`src/rtl/mem_bus_pkg.sv`:
```
// Shared definitions for the memory bus multiplexer: FSM state encoding,
// default geometry/region map, and the timeout counter width helper.
package mem_bus_pkg;

  localparam int         DEF_NUM_SLV = 2;
  localparam int         DEF_ADDR_W  = 32;
  localparam int         DEF_DATA_W  = 32;
  localparam int         DEF_SEL_W   = 4;
  localparam logic [7:0] DEF_SLV_MAP = {4'h4, 4'h2};
  localparam int         DEF_TIMEOUT = 255;

  typedef enum logic [1:0] {
    ST_IDLE = 2'd0,
    ST_WAIT = 2'd1,
    ST_RESP = 2'd2
  } state_t;

  // Wide enough to hold TIMEOUT; keeps one bit when the timeout is disabled.
  function automatic int cnt_width(input int timeout);
    return (timeout > 0) ? $clog2(timeout + 1) : 1;
  endfunction

endpackage

```
`src/rtl/mem_bus_decoder.sv`:
```
// Region decoder: matches the address region field against the slave map
// and returns a one-hot hit vector plus the binary index of the winner.
module mem_bus_decoder
  import mem_bus_pkg::*;
#(
  parameter int                         NUM_SLV = DEF_NUM_SLV,
  parameter int                         SEL_W   = DEF_SEL_W,
  parameter logic [NUM_SLV*SEL_W-1:0]   SLV_MAP = DEF_SLV_MAP,
  parameter int                         IDX_W   = $clog2(NUM_SLV)
) (
  input  logic [SEL_W-1:0]   region,
  output logic [NUM_SLV-1:0] hit,
  output logic [IDX_W-1:0]   idx,
  output logic               match
);

  // NOTE: every output gets a default before the loop so no latch is inferred.
  always_comb begin
    hit   = '0;
    idx   = '0;
    match = 1'b0;
    // Scanning downwards lets the lowest matching index overwrite the rest.
    for (int i = NUM_SLV - 1; i >= 0; i--) begin
      if (SLV_MAP[i*SEL_W +: SEL_W] == region) begin
        hit    = '0;
        hit[i] = 1'b1;
        idx    = IDX_W'(i);
        match  = 1'b1;
      end
    end
  end

endmodule

```
`src/rtl/mem_bus_mux.sv`:
```
// Single-master to NUM_SLV-slave bus multiplexer with region decode,
// per-transaction acknowledge timeout and a saturating error counter.
module mem_bus_mux
  import mem_bus_pkg::*;
#(
  parameter int                         NUM_SLV = DEF_NUM_SLV,
  parameter int                         ADDR_W  = DEF_ADDR_W,
  parameter int                         DATA_W  = DEF_DATA_W,
  parameter int                         SEL_W   = DEF_SEL_W,
  parameter logic [NUM_SLV*SEL_W-1:0]   SLV_MAP = DEF_SLV_MAP,
  parameter int                         TIMEOUT = DEF_TIMEOUT
) (
  input  logic                        clk,
  input  logic                        rst,
  input  logic                        m_req,
  input  logic [ADDR_W-1:0]           m_addr,
  input  logic                        m_we,
  input  logic [DATA_W-1:0]           m_wdata,
  input  logic [DATA_W/8-1:0]         m_wstrb,
  output logic                        m_ack,
  output logic                        m_err,
  output logic [DATA_W-1:0]           m_rdata,
  output logic [NUM_SLV-1:0]          s_req,
  output logic [ADDR_W-1:0]           s_addr,
  output logic                        s_we,
  output logic [DATA_W-1:0]           s_wdata,
  output logic [DATA_W/8-1:0]         s_wstrb,
  input  logic [NUM_SLV-1:0]          s_ack,
  input  logic [NUM_SLV*DATA_W-1:0]   s_rdata,
  output logic [7:0]                  err_cnt
);

  localparam int IDX_W  = $clog2(NUM_SLV);
  localparam int STRB_W = DATA_W / 8;
  localparam int CNT_W  = cnt_width(TIMEOUT);
  localparam logic [CNT_W-1:0] CNT_LAST = CNT_W'((TIMEOUT > 0) ? TIMEOUT - 1 : 0);

  state_t              state, state_nxt;
  logic [NUM_SLV-1:0]  dec_hit, hit_q;
  logic [IDX_W-1:0]    dec_idx, idx_q;
  logic                dec_match;
  logic [ADDR_W-1:0]   addr_q;
  logic                we_q;
  logic [DATA_W-1:0]   wdata_q;
  logic [STRB_W-1:0]   wstrb_q;
  logic                err_q;
  logic [DATA_W-1:0]   rdata_q;
  logic [CNT_W-1:0]    cnt;
  logic                sel_ack, timed_out, err_evt;
  logic [DATA_W-1:0]   slv_rdata [NUM_SLV];

  mem_bus_decoder #(
    .NUM_SLV (NUM_SLV),
    .SEL_W   (SEL_W),
    .SLV_MAP (SLV_MAP),
    .IDX_W   (IDX_W)
  ) u_decoder (
    .region (m_addr[ADDR_W-1 -: SEL_W]),
    .hit    (dec_hit),
    .idx    (dec_idx),
    .match  (dec_match)
  );

  for (genvar g = 0; g < NUM_SLV; g++) begin : g_unpack
    assign slv_rdata[g] = s_rdata[g*DATA_W +: DATA_W];
  end

  // Masking with the latched one-hot vector discards acks from other ports.
  assign sel_ack   = |(s_ack & hit_q);
  assign timed_out = (TIMEOUT != 0) && (cnt == CNT_LAST);
  assign err_evt   = ((state == ST_IDLE) && m_req && !dec_match) ||
                     ((state == ST_WAIT) && !sel_ack && timed_out);

  assign s_addr  = addr_q;
  assign s_we    = we_q;
  assign s_wdata = wdata_q;
  assign s_wstrb = wstrb_q;

  // NOTE: sequential state uses non-blocking assignments so every register
  // samples the pre-edge values regardless of block ordering.
  always_ff @(posedge clk) begin
    if (rst) state <= ST_IDLE;
    else     state <= state_nxt;
  end

  always_comb begin
    state_nxt = state;
    s_req     = '0;
    m_ack     = 1'b0;
    m_err     = 1'b0;
    m_rdata   = '0;
    case (state)
      ST_IDLE: begin
        if (m_req) state_nxt = dec_match ? ST_WAIT : ST_RESP;
      end
      ST_WAIT: begin
        s_req = hit_q;
        if (sel_ack || timed_out) state_nxt = ST_RESP;
      end
      ST_RESP: begin
        m_ack     = 1'b1;
        m_err     = err_q;
        m_rdata   = rdata_q;
        state_nxt = ST_IDLE;
      end
      default: state_nxt = ST_IDLE;
    endcase
  end

  always_ff @(posedge clk) begin
    if (rst) begin
      addr_q  <= '0;
      we_q    <= 1'b0;
      wdata_q <= '0;
      wstrb_q <= '0;
      hit_q   <= '0;
      idx_q   <= '0;
      err_q   <= 1'b0;
      rdata_q <= '0;
      cnt     <= '0;
    end else begin
      case (state)
        ST_IDLE: begin
          if (m_req) begin
            addr_q  <= m_addr;
            we_q    <= m_we;
            wdata_q <= m_wdata;
            wstrb_q <= m_wstrb;
            hit_q   <= dec_hit;
            idx_q   <= dec_idx;
            err_q   <= !dec_match;
            rdata_q <= '0;
            cnt     <= '0;
          end
        end
        ST_WAIT: begin
          // A same-cycle ack beats the timeout; rdata_q stays 0 on error.
          if (sel_ack)        rdata_q <= we_q ? '0 : slv_rdata[idx_q];
          else if (timed_out) err_q   <= 1'b1;
          else                cnt     <= cnt + 1'b1;
        end
        default: ;
      endcase
    end
  end

  always_ff @(posedge clk) begin
    if (rst)                            err_cnt <= '0;
    else if (err_evt && err_cnt != 8'hFF) err_cnt <= err_cnt + 8'd1;
  end

endmodule

```
`config.mk`:
```
export PLATFORM = asap7
export DESIGN_NAME = mem_bus_mux
export DESIGN_NICKNAME = d
export VERILOG_FILES = /design/src/rtl/mem_bus_pkg.sv /design/src/rtl/mem_bus_decoder.sv /design/src/rtl/mem_bus_mux.sv
export SDC_FILE = /design/constraint.sdc
export NUM_CORES = 1
export LEC_CHECK = 0
export ABC_AREA = 1
export BUFFER_PORTS_ARGS = -buffer_cell BUFx2_ASAP7_75t_R
export CORE_UTILIZATION = 47
export CORNER = BC
export DETAILED_ROUTE_END_ITERATION = 6
export GPL_TIMING_DRIVEN = 0
export PLACE_DENSITY = 0.9
export SYNTH_ARGS = -nofsm -noshare
export SYNTH_HDL_FRONTEND = slang
export SYNTH_SLANG_ARGS = --single-unit
```
`constraint.sdc`:
```
# times in ps, capacitances in fF
create_clock -name clk -period 200 [get_ports clk]
set_input_delay 20 -clock clk [delete_from_list [all_inputs] [get_ports clk]]
set_output_delay 20 -clock clk [all_outputs]
set_load 1 [all_outputs]
```
==> results of run 1 <==
## worst max-delay path, stage by stage (launching register included)
cell and delay [ps]:
DFFHQNx1 43, BUFx6f 18, BUFx4f 18, AND3x1 20, BUFx2 14
## sequential cells by signal, indices dropped and copies added (netlist names), 2 cells and up
name and count:
rdata_q 32, s_addr 32, s_wdata 32, cnt 8, err_cnt 8, s_wstrb 4
hit_q 2, state 2
## layer usage
layer	vias up	part of all wire, %	track usage [%]
M1	3584	-	-
M2	4775	30	25.0
M3	770	50	27.2
M4	208	13	5.76
M5	2	7.1	6.37
M6	2	0	0
M7	-	0	0
## report_power, final
part           total [mW]  leakage, nW  switching (mW)  internal [mW]
Clock                1.14         5.18           0.477          0.662
Sequential           1.04         19.8          0.0297           1.01
Combinational       0.742         65.6           0.321          0.420
## final cells by class
class | instances | area, um2
clock buffer | 20 | 4.36
fill | 724 | 49.0
timing repair buffer | 546 | 40.4
multi-input combinational | 454 | 46.0
sequential | 122 | 35.6
clock inverter | 12 | 1.63
tap | 102 | 2.97
inverter | 136 | 6.20
buffer | 54 | 5.67
## synth_stat cells
cell type	number	share of area, %
OA21x2	145	16
NOR2x2	2	0.32
NOR3x1	1	0.17
OAI21x1	11	1.4
AND2x4	1	0.16
BUFx6f	2	0.32
AOI211x1	9	1.7
BUFx2	46	3.7
OA211x2	4	0.51
BUFx3	2	0.19
AO21x1	55	5.2
DFFHQNx1	122	39
INVx1	132	6.3
BUFx4f	2	0.25
XOR2x2	7	1.2
AOI21x1	38	4.8
INVx4	1	0.095
NAND3x1	10	1.7
AND2x2	33	3.1
BUFx12f	2	0.57
NOR2x1	42	4.0
NAND2x1	47	4.5
OR4x1	1	0.11
INVx2	1	0.064
INVx3	2	0.16
AND3x1	47	4.5
## stage by stage
step / TNS, ps / instance area (um2) / hold slack, ps / std cells
floorplan: 0 / 91.8 / 25.6 / 765
global placement: -582 / 113 / 37.0 / 1116
detailed placement: -681 / 113 / 37.1 / 1116
CTS: -0.823 / 137 / -14.0 / 1385
global route: -104 / 143 / 0.128 / 1446
finish: 0 / 143 / 3.28 / 1446
## repair_timing
item                                   4_1_cts  5_1_grt
resized for setup                           17       68
gates cloned                                 0        3
hold buffers                               232       48
setup endpoints to repair                   80      139
pin swaps                                    1       14
endpoints found under the hold margin      102       25
setup buffers                                5       10
## cells in the final DEF (no fill, tap or decap)
cell and instances:
INVx5 6, INVx3 4, NAND2x1 47, OA211x2 4, OR4x1 1, BUFx12f 2, NOR2x2 5, BUFx3 43
BUFx4 1, NOR3x2 1, OA21x2 145, DFFHQNx1 120, INVx4 2, AOI211x1 9, BUFx6f 10, AND3x2 1
AOI21x1 38, INVx1 129, DFFHQNx2 2, CKINVDCx5p33 2, BUFx24 2, NOR2x1 40, INVx6 3, AND2x4 1
XOR2x2 7, BUFx2 532, BUFx4f 14, AO21x1 55, NAND3x1 10, BUFx10 16, AND2x2 33, OAI21x1 11
INVx2 2, AND3x1 46
## worst paths after layout
kind / slack [ps] / cells past startpoint / start / to
max reg2reg: 5 / 8 / state[1] / err_cnt[7]
min: 3 / 5 / s_rdata[4] / rdata_q[4]
max: 2 / 4 / state[0] / m_rdata[28]
min reg2reg: 46 / 3 / err_q / err_q
## logic make-up (layout without fill, tap and decap cells)
logic type / count (synthesis) / in the layout
buffers and inverters: 190 / 768
AOI/OAI and AO/OA: 262 / 262
DFF: 122 / 122
and+or+nand+nor: 184 / 185
xor gates and xnor gates: 7 / 7
==> metrics.cfg, run 1 <==
[clocking]
htree_levels=4
clk_latency_ps=62
cts.sinks=122
clkSlewWorstSetupHoldPaths_ps=12
clockRootBuffer=BUFx4
clockBufferDepth=2
numCtsBuffers=17
cts_tree=built

[detailed_routing]
wl_m4_um=377
wl_per_cell_um=2.07
remaining_drc_errors=0
dr.pass1.iters=4
dr_wl_m3_um=1490
vias=9341
antenna_left=0
totalWireLength_um=2990
drtIter0Drc=87
wl_m2_um=909
vias_per_cell=6.46

[sta]
clock_skew_ps=3.70
setup_viol=0
fin_crit_sh_pct=99.2
grt_setup_unrepaired=true
worst_slack_ps=1.59
relSlewSlack_pct=83.8
max_slew.worst_pin.slew_ps=52.0
final-hold-violation-count=0
fin_crit_ps=198
max_freq_mhz=5040
slew_viol_final=0

[finish]
utilization_pct=74.4
drive_gt1_share_pct=62.4
area_growth_pct=55.6
n_antenna_cell=0
layout.nets=1469

[yosys]
ys_seq_elements=122
synth-xor-area-share_pct=1.22
synth_comb_area_leader=compound AO/OA/AOI/OAI gates
netlist_area_um2=91.8
yosysUniqueCellTypes=26
synth_fa_ha_area_share_pct=0
synthSimpleGateAreaFrac_pct=18.6
yosysWarnings=1
synth_cells=765
synth-seq-area-share_pct=38.8
syn_avg_cell_area_um2=0.120
synth-compound-area-share_pct=29.8
synth_nets=903

[floorplan]
num_io_pins=251
initial_core_util_pct=47.8
core_um2=192
fp.dieW_um=16.0
die_h_um=16.0
rows=51
die_area_um2=255

[run]
cap_violations=0

[pwr]
power.density_mw_per_mm2=20400
leakagePower_nw=90.6
finalPower_mw=2.92
peakVddDrop_v=0.00800

[global_routing]
first_global_vias=8808
grt.total_usage_pct=13.2
grt_pass1_wl_um=4320
grt_max_degree=17
overflow=0

[setup_path]
cp-end-kind=output pin
cp_max_fo=10
start_kind=flop
critPathKind=reg -> out
required_ps=180
worstPathArrival_ps=178

[placement]
gp_congestion=0.579
pre_cts_ws_ps=-20.6
dp_hpwl_um=1760
io_buffers=249

[hold_path]
min-delay-path-class=in -> reg

[status]
status=complete, no violations

No activity file was read; power rests on OpenSTA's default activity.
==> inputs of run 2 (changes only) <==
- CTS_BUF_LIST: unset -> BUFx16f_ASAP7_75t_R
==> metrics.cfg, run 2 (same netlist as run 1, synthesis figures left out) <==
[clocking]
cts.sinks=122  ; unchanged
cts_tree=built
clkSlewWorstSetupHoldPaths_ps=9  ; -3 ps
clockBufferDepth=2  ; unchanged
htree_levels=4  ; unchanged
clockRootBuffer=BUFx16f
numCtsBuffers=17  ; unchanged
clk_latency_ps=46  ; -15 ps

[sta]
fin_crit_ps=195  ; -2.93 ps
worst_slack_ps=4.52  ; +2.93 ps
setup_viol=0  ; unchanged
fin_crit_sh_pct=97.7  ; -1.5 points
relSlewSlack_pct=83.7  ; -0.11 points
setup_tns_ps=0  ; unchanged
max_freq_mhz=5120  ; +1.5%
final-hold-violation-count=0  ; unchanged
clock_skew_ps=4.80  ; +1.10 ps
max_slew.worst_pin.slew_ps=52.3  ; +0.339 ps
worst_hold_slack_ps=2.00  ; -1.28 ps
slew_viol_final=0  ; unchanged

[finish]
drive_gt1_share_pct=57.1  ; -5.3 points
final_cell_count_no_fill=1293  ; -11%
layout_commonest_cell=BUFx2
final_cell_mix=423 x BUFx2, 145 x OA21x2, 130 x INVx1
stdcell_area_um2=132  ; -7.5%
utilization_pct=68.8  ; -5.6 points
n_antenna_cell=0  ; unchanged
area_growth_pct=43.9
layout.nets=1316  ; -10%

[setup_path]
worstPathArrival_ps=227  ; +49 ps
critPathSlowestCell=DFFHQNx1
crit_family=simple AND/OR/NAND/NOR gates
max_stage_delay_ps=47  ; +4 ps
r2r_start=err_cnt[0]
critPathKind=reg -> reg
start_kind=flop
crit_start=err_cnt[0]
cpMostUsedCell=NOR2x1
required_ps=232  ; +52 ps
cp_max_fo=4  ; -6
crit_buf_inv=1  ; -2
cp-end-kind=flop
worstPathCellList=NOR2x1 > NAND3x1 > BUFx3 > NOR2x1 > XOR2x2 > NAND2x1 > AOI21x1

[floorplan]
fp.dieW_um=16.0  ; unchanged
core_um2=192  ; unchanged
initial_core_util_pct=47.8  ; unchanged
num_io_pins=251  ; unchanged
die_area_um2=255  ; unchanged
rows=51  ; unchanged
die_h_um=16.0  ; unchanged

[placement]
place_inst=1116  ; unchanged
pre_cts_ws_ps=-20.6  ; unchanged
dp_hpwl_um=1760  ; unchanged
place_area_um2=113  ; unchanged
io_buffers=249  ; unchanged
gp_congestion=0.579  ; unchanged

[global_routing]
overflow=0  ; unchanged
grt_max_degree=17  ; unchanged
grt_pass1_wl_um=3980  ; -8.0%
grt.total_usage_pct=12.0  ; -1.2 points
first_global_vias=8060  ; -8.5%

[detailed_routing]
vias=8442  ; -9.6%
drtIter0Drc=138  ; +59%
vias_per_cell=6.53  ; +1.1%
wl_m4_um=346  ; -8.2%
dr.pass1.iters=4  ; unchanged
wl_per_cell_um=2.02  ; -2.4%
dr_wl_m3_um=1260  ; -16%
antenna_left=0  ; unchanged
totalWireLength_um=2610  ; -13%
remaining_drc_errors=0  ; unchanged
wl_m2_um=843  ; -7.3%

[pwr]
peakVddDrop_v=0.0109  ; +37%
power.density_mw_per_mm2=23500  ; +15%
finalPower_mw=3.10  ; +6.4%
leakagePower_nw=83.3  ; -8.1%

[run]
cap_violations=0  ; unchanged

[hold_path]
min-delay-path-class=in -> reg
worst_hold_startpoint=s_rdata[37]

[status]
status=complete, no violations

run 2: cell count changes in the layout (fill, tap and decap cells not counted), sizes merged:
| cell | change |
|---|---|
| BUF | -154 |
| INV | +1 |
run 2: power breakdown:
part | switching [mW] | internal (mW)
Clock | 0.527 | 0.911
Combinational | 0.287 | 0.341
Sequential | 0.0272 | 1.01
run 2: layer usage:
layer,up-vias,GRT usage [%]
M1,3277,-
M2,4331,24.2
M3,663,24.1
M4,169,5.52
M5,2,4.93
M6,0,0
M7,-,0
run 2: worst paths after layout:
kind | to | slack (ps) | cells past startpoint
setup / recovery | err_cnt[6] | 5 | 7
hold / removal | rdata_q[5] | 2 | 4
setup reg to reg | err_cnt[6] | 5 | 7
hold reg to reg | err_q | 44 | 3
run 2: final cells by class:
class,instances,area [um2]
fill,831,59.8
clock buffer,19,6.09
tap,102,2.97
clock inverter,13,1.69
sequential,122,35.6
timing repair buffer,393,29.0
multi-input combinational,454,45.8
inverter,136,6.12
buffer,54,4.75
run 2: what timing repair did:
item                                    CTS  global route
gates cloned                              1             0
hold buffers                            130             0
gates resized for setup                   5             5
setup buffers                             6             8
pin swaps                                 1             2
hold endpoints to repair                 74             0
endpoints found under the setup margin   78            26
run 2: tightest hold or removal path: stages:
cell and delay (ps):
BUFx2 10, AO21x1 14, NAND2x1 8, AOI21x1 7
==> inputs of run 3 (changes only) <==
- SYNTH_HIERARCHICAL: unset -> 1
- SYNTH_MINIMUM_KEEP_SIZE: unset -> 0
==> metrics.cfg, run 3 <==
[setup_path]
required_ps=235  ; +3 ps
reg2reg_to=s_addr[8]
worstPathArrival_ps=232  ; +5 ps
crit_family=buffers and inverters
endpoint=s_addr[8]
reg2reg_slack_ps=3  ; -2 ps
r2r_start=state[0]
max_stage_delay_ps=37  ; -11 ps
critPathKind=reg -> reg
cp_num_cells=7  ; unchanged
worstPathCellList=BUFx4f > AND2x4 > NAND2x1 > INVx1 > BUFx2 > BUFx2 > OA21x2
cp-end-kind=flop
worstRegToRegCells=7  ; unchanged
crit_start=state[0]
start_kind=flop
cp_max_fo=10  ; +6
cpMostUsedCell=BUFx2
critPathSlowestCell=DFFHQNx1
crit_buf_inv=4  ; +3

[sta]
setup_viol=0  ; unchanged
grt_setup_unrepaired=true
relSlewSlack_pct=80.4  ; -3.2 points
fin_crit_sh_pct=98.7  ; +1.0 points
max_freq_mhz=5060  ; -1.0%
worst_slack_ps=2.53  ; -1.99 ps
fin_crit_ps=197  ; +1.99 ps
clock_skew_ps=4.46  ; -0.336 ps
max_slew.worst_pin.slew_ps=62.6  ; +10.3 ps
final-hold-violation-count=0  ; unchanged
slew_viol_final=0  ; unchanged

[status]
status=complete, no violations

[detailed_routing]
vias=7678  ; -9.0%
drtIter0Drc=113  ; -18%
totalWireLength_um=2310  ; -11%
dr.pass1.iters=4  ; unchanged
wl_per_cell_um=1.90  ; -6.2%
vias_per_cell=6.29  ; -3.6%
antenna_left=0  ; unchanged
remaining_drc_errors=0  ; unchanged

[placement]
pre_cts_ws_ps=-20.5  ; +0.179 ps
io_buffers=249  ; unchanged
dp_hpwl_um=1680  ; -4.7%
gp_congestion=0.574  ; -0.98%

[global_routing]
grt_max_degree=17  ; unchanged
grt.total_usage_pct=11.1  ; -0.92 points
overflow=0  ; unchanged
first_global_vias=7418  ; -8.0%
grt_pass1_wl_um=3530  ; -11%

[pwr]
peakVddDrop_v=0.0114  ; +4.2%
finalPower_mw=3.06  ; -1.4%
leakagePower_nw=80.4  ; -3.5%
power.density_mw_per_mm2=24400  ; +4.0%

[yosys]
synth_cells=766  ; +0.13%
synth_common_cells=179 x OA21x2, 125 x INVx1, 123 x DFFHQNx1
synth_top_area_share_pct=39.4  ; +0.69 points
yosys.cell_count.top_type=OA21x2
yosysUniqueCellTypes=24  ; -7.7%
netlist_top_cells_area=DFFHQNx1 39%, OA21x2 20%, AND3x1 6.6%
netlist_area_um2=90.9  ; -0.94%
syn_avg_cell_area_um2=0.119  ; -1.1%
synth_nets=904  ; +0.11%
synth-seq-area-share_pct=39.4  ; +0.69 points
synthFlopType=DFFHQNx1
ys_seq_elements=123  ; +0.82%
yosysWarnings=33  ; +32
post-synth-top-area-cell=DFFHQNx1
synthArstFlopShare_pct=0  ; unchanged

[clocking]
clockRootBuffer=BUFx16f
cts_tree=built
clkSlewWorstSetupHoldPaths_ps=9  ; about the same
clockBufferDepth=2  ; unchanged
clk_latency_ps=46  ; about the same
numCtsBuffers=17  ; unchanged
cts.sinks=123  ; +0.82%
htree_levels=4  ; unchanged

[finish]
layout_commonest_cell=BUFx2
n_antenna_cell=0  ; unchanged
n_fill_cell=909  ; +9.4%
final_cell_mix=361 x BUFx2, 179 x OA21x2, 124 x INVx1
drive_gt1_share_pct=58.2  ; +1.1 points
area_growth_pct=37.7
layout.nets=1244  ; -5.5%

[floorplan]
initial_core_util_pct=47.6  ; -0.26 points
rows=51  ; unchanged
die_h_um=15.9  ; -0.41%
core_um2=191  ; -0.39%
fp.dieW_um=15.9  ; -0.41%
num_io_pins=251  ; unchanged
die_area_um2=253  ; -0.82%

[hold_path]
min-delay-path-class=in -> reg

[run]
cap_violations=0  ; unchanged

-- run 3: changes by cell type in the layout (fill, tap and decap cells not counted), sizes merged, moves of 15 or more --
cell   change
NOR2      +15
AND3      +22
AOI21     -18
AO21      -21
BUF       -71
OA21      +34
-- run 3: cells by family (layout without fill, tap and decap cells) --
family,after synthesis,count (layout),share of synthesized area (%)
AOI/OAI and AO/OA,246,246,27.7
xor gates and xnor gates,8,8,1.41
buffers and inverters,186,538,11.0
DFF,123,123,39.4
and+or+nand+nor,203,203,20.5
-- run 3: how the worst min path moves through the flow --
stage,startpoint,end,cells after the start
3_3_place_gp,rst,err_cnt[7],2
6_report,m_addr[31],s_addr[31],3
4_1_cts,m_wdata[6],s_wdata[6],3
3_5_place_dp,rst,err_cnt[7],2
2_1_floorplan,rst,cnt[7],2
5_1_grt,m_addr[31],s_addr[31],3
-- run 3: final cells by class --
| class | count | area [um2] | area share (%) |
|---|---|---|---|
| plain buffers | 53 | 4.08 | 3.26 |
| clock buffers | 21 | 6.74 | 5.38 |
| clock inverters | 10 | 0.875 | 0.699 |
| inverters | 133 | 6.07 | 4.84 |
| multi-input cells | 457 | 45.2 | 36.1 |
| flip-flops and latches | 123 | 35.9 | 28.6 |
| well taps | 102 | 2.97 | 2.38 |
| repair buffers | 321 | 23.5 | 18.7 |
-- run 3: what timing repair did --
item | 4_1_cts | 5_1_grt
pin swaps | 1 | 1
resized for setup | 2 | 7
hold buffers | 62 | 6
setup endpoints to repair | 24 | 87
endpoints found under the hold margin | 63 | 6
setup buffers | 1 | 3
-- run 3: tightest hold or removal path, cell delays in order --
cell	delay [ps]
BUFx2	12
OA21x2	16
OA21x2	11
-- run 3: layer usage --
layer | share of wire (%) | up-vias | GRT usage [%] | wire, um
M4 | 13 | 151 | 4.71 | 297
M1 | - | 3122 | - | -
M2 | 34 | 3905 | 22.8 | 783
M3 | 47 | 498 | 22.6 | 1090
M6 | 0 | 0 | 0 | 0
M5 | 6.0 | 2 | 4.20 | 138
M7 | 0 | - | 0 | 0
-- run 3: metrics by stage --
stage	cells	instance area [um2]	util (%)	TNS [ps]	hold slack, ps
floorplan	766	91.0	-	-4.25	31.2
global placement	1117	112	58.6	-151	33.7
detailed placement	1117	112	58.6	-178	33.7
CTS	1211	124	65.1	0	0.138
global route	1220	125	65.5	-87.1	0.355
finish	1220	125	65.5	0	3.56
-- run 3: power breakdown --
part / internal (mW) / switching [mW] / leakage (nW)
Combinational: 0.288 / 0.259 / 52.9
Sequential: 1.01 / 0.0202 / 20.0
Clock: 0.982 / 0.503 / 7.50
Total: 2.28 / 0.782 / 80.4
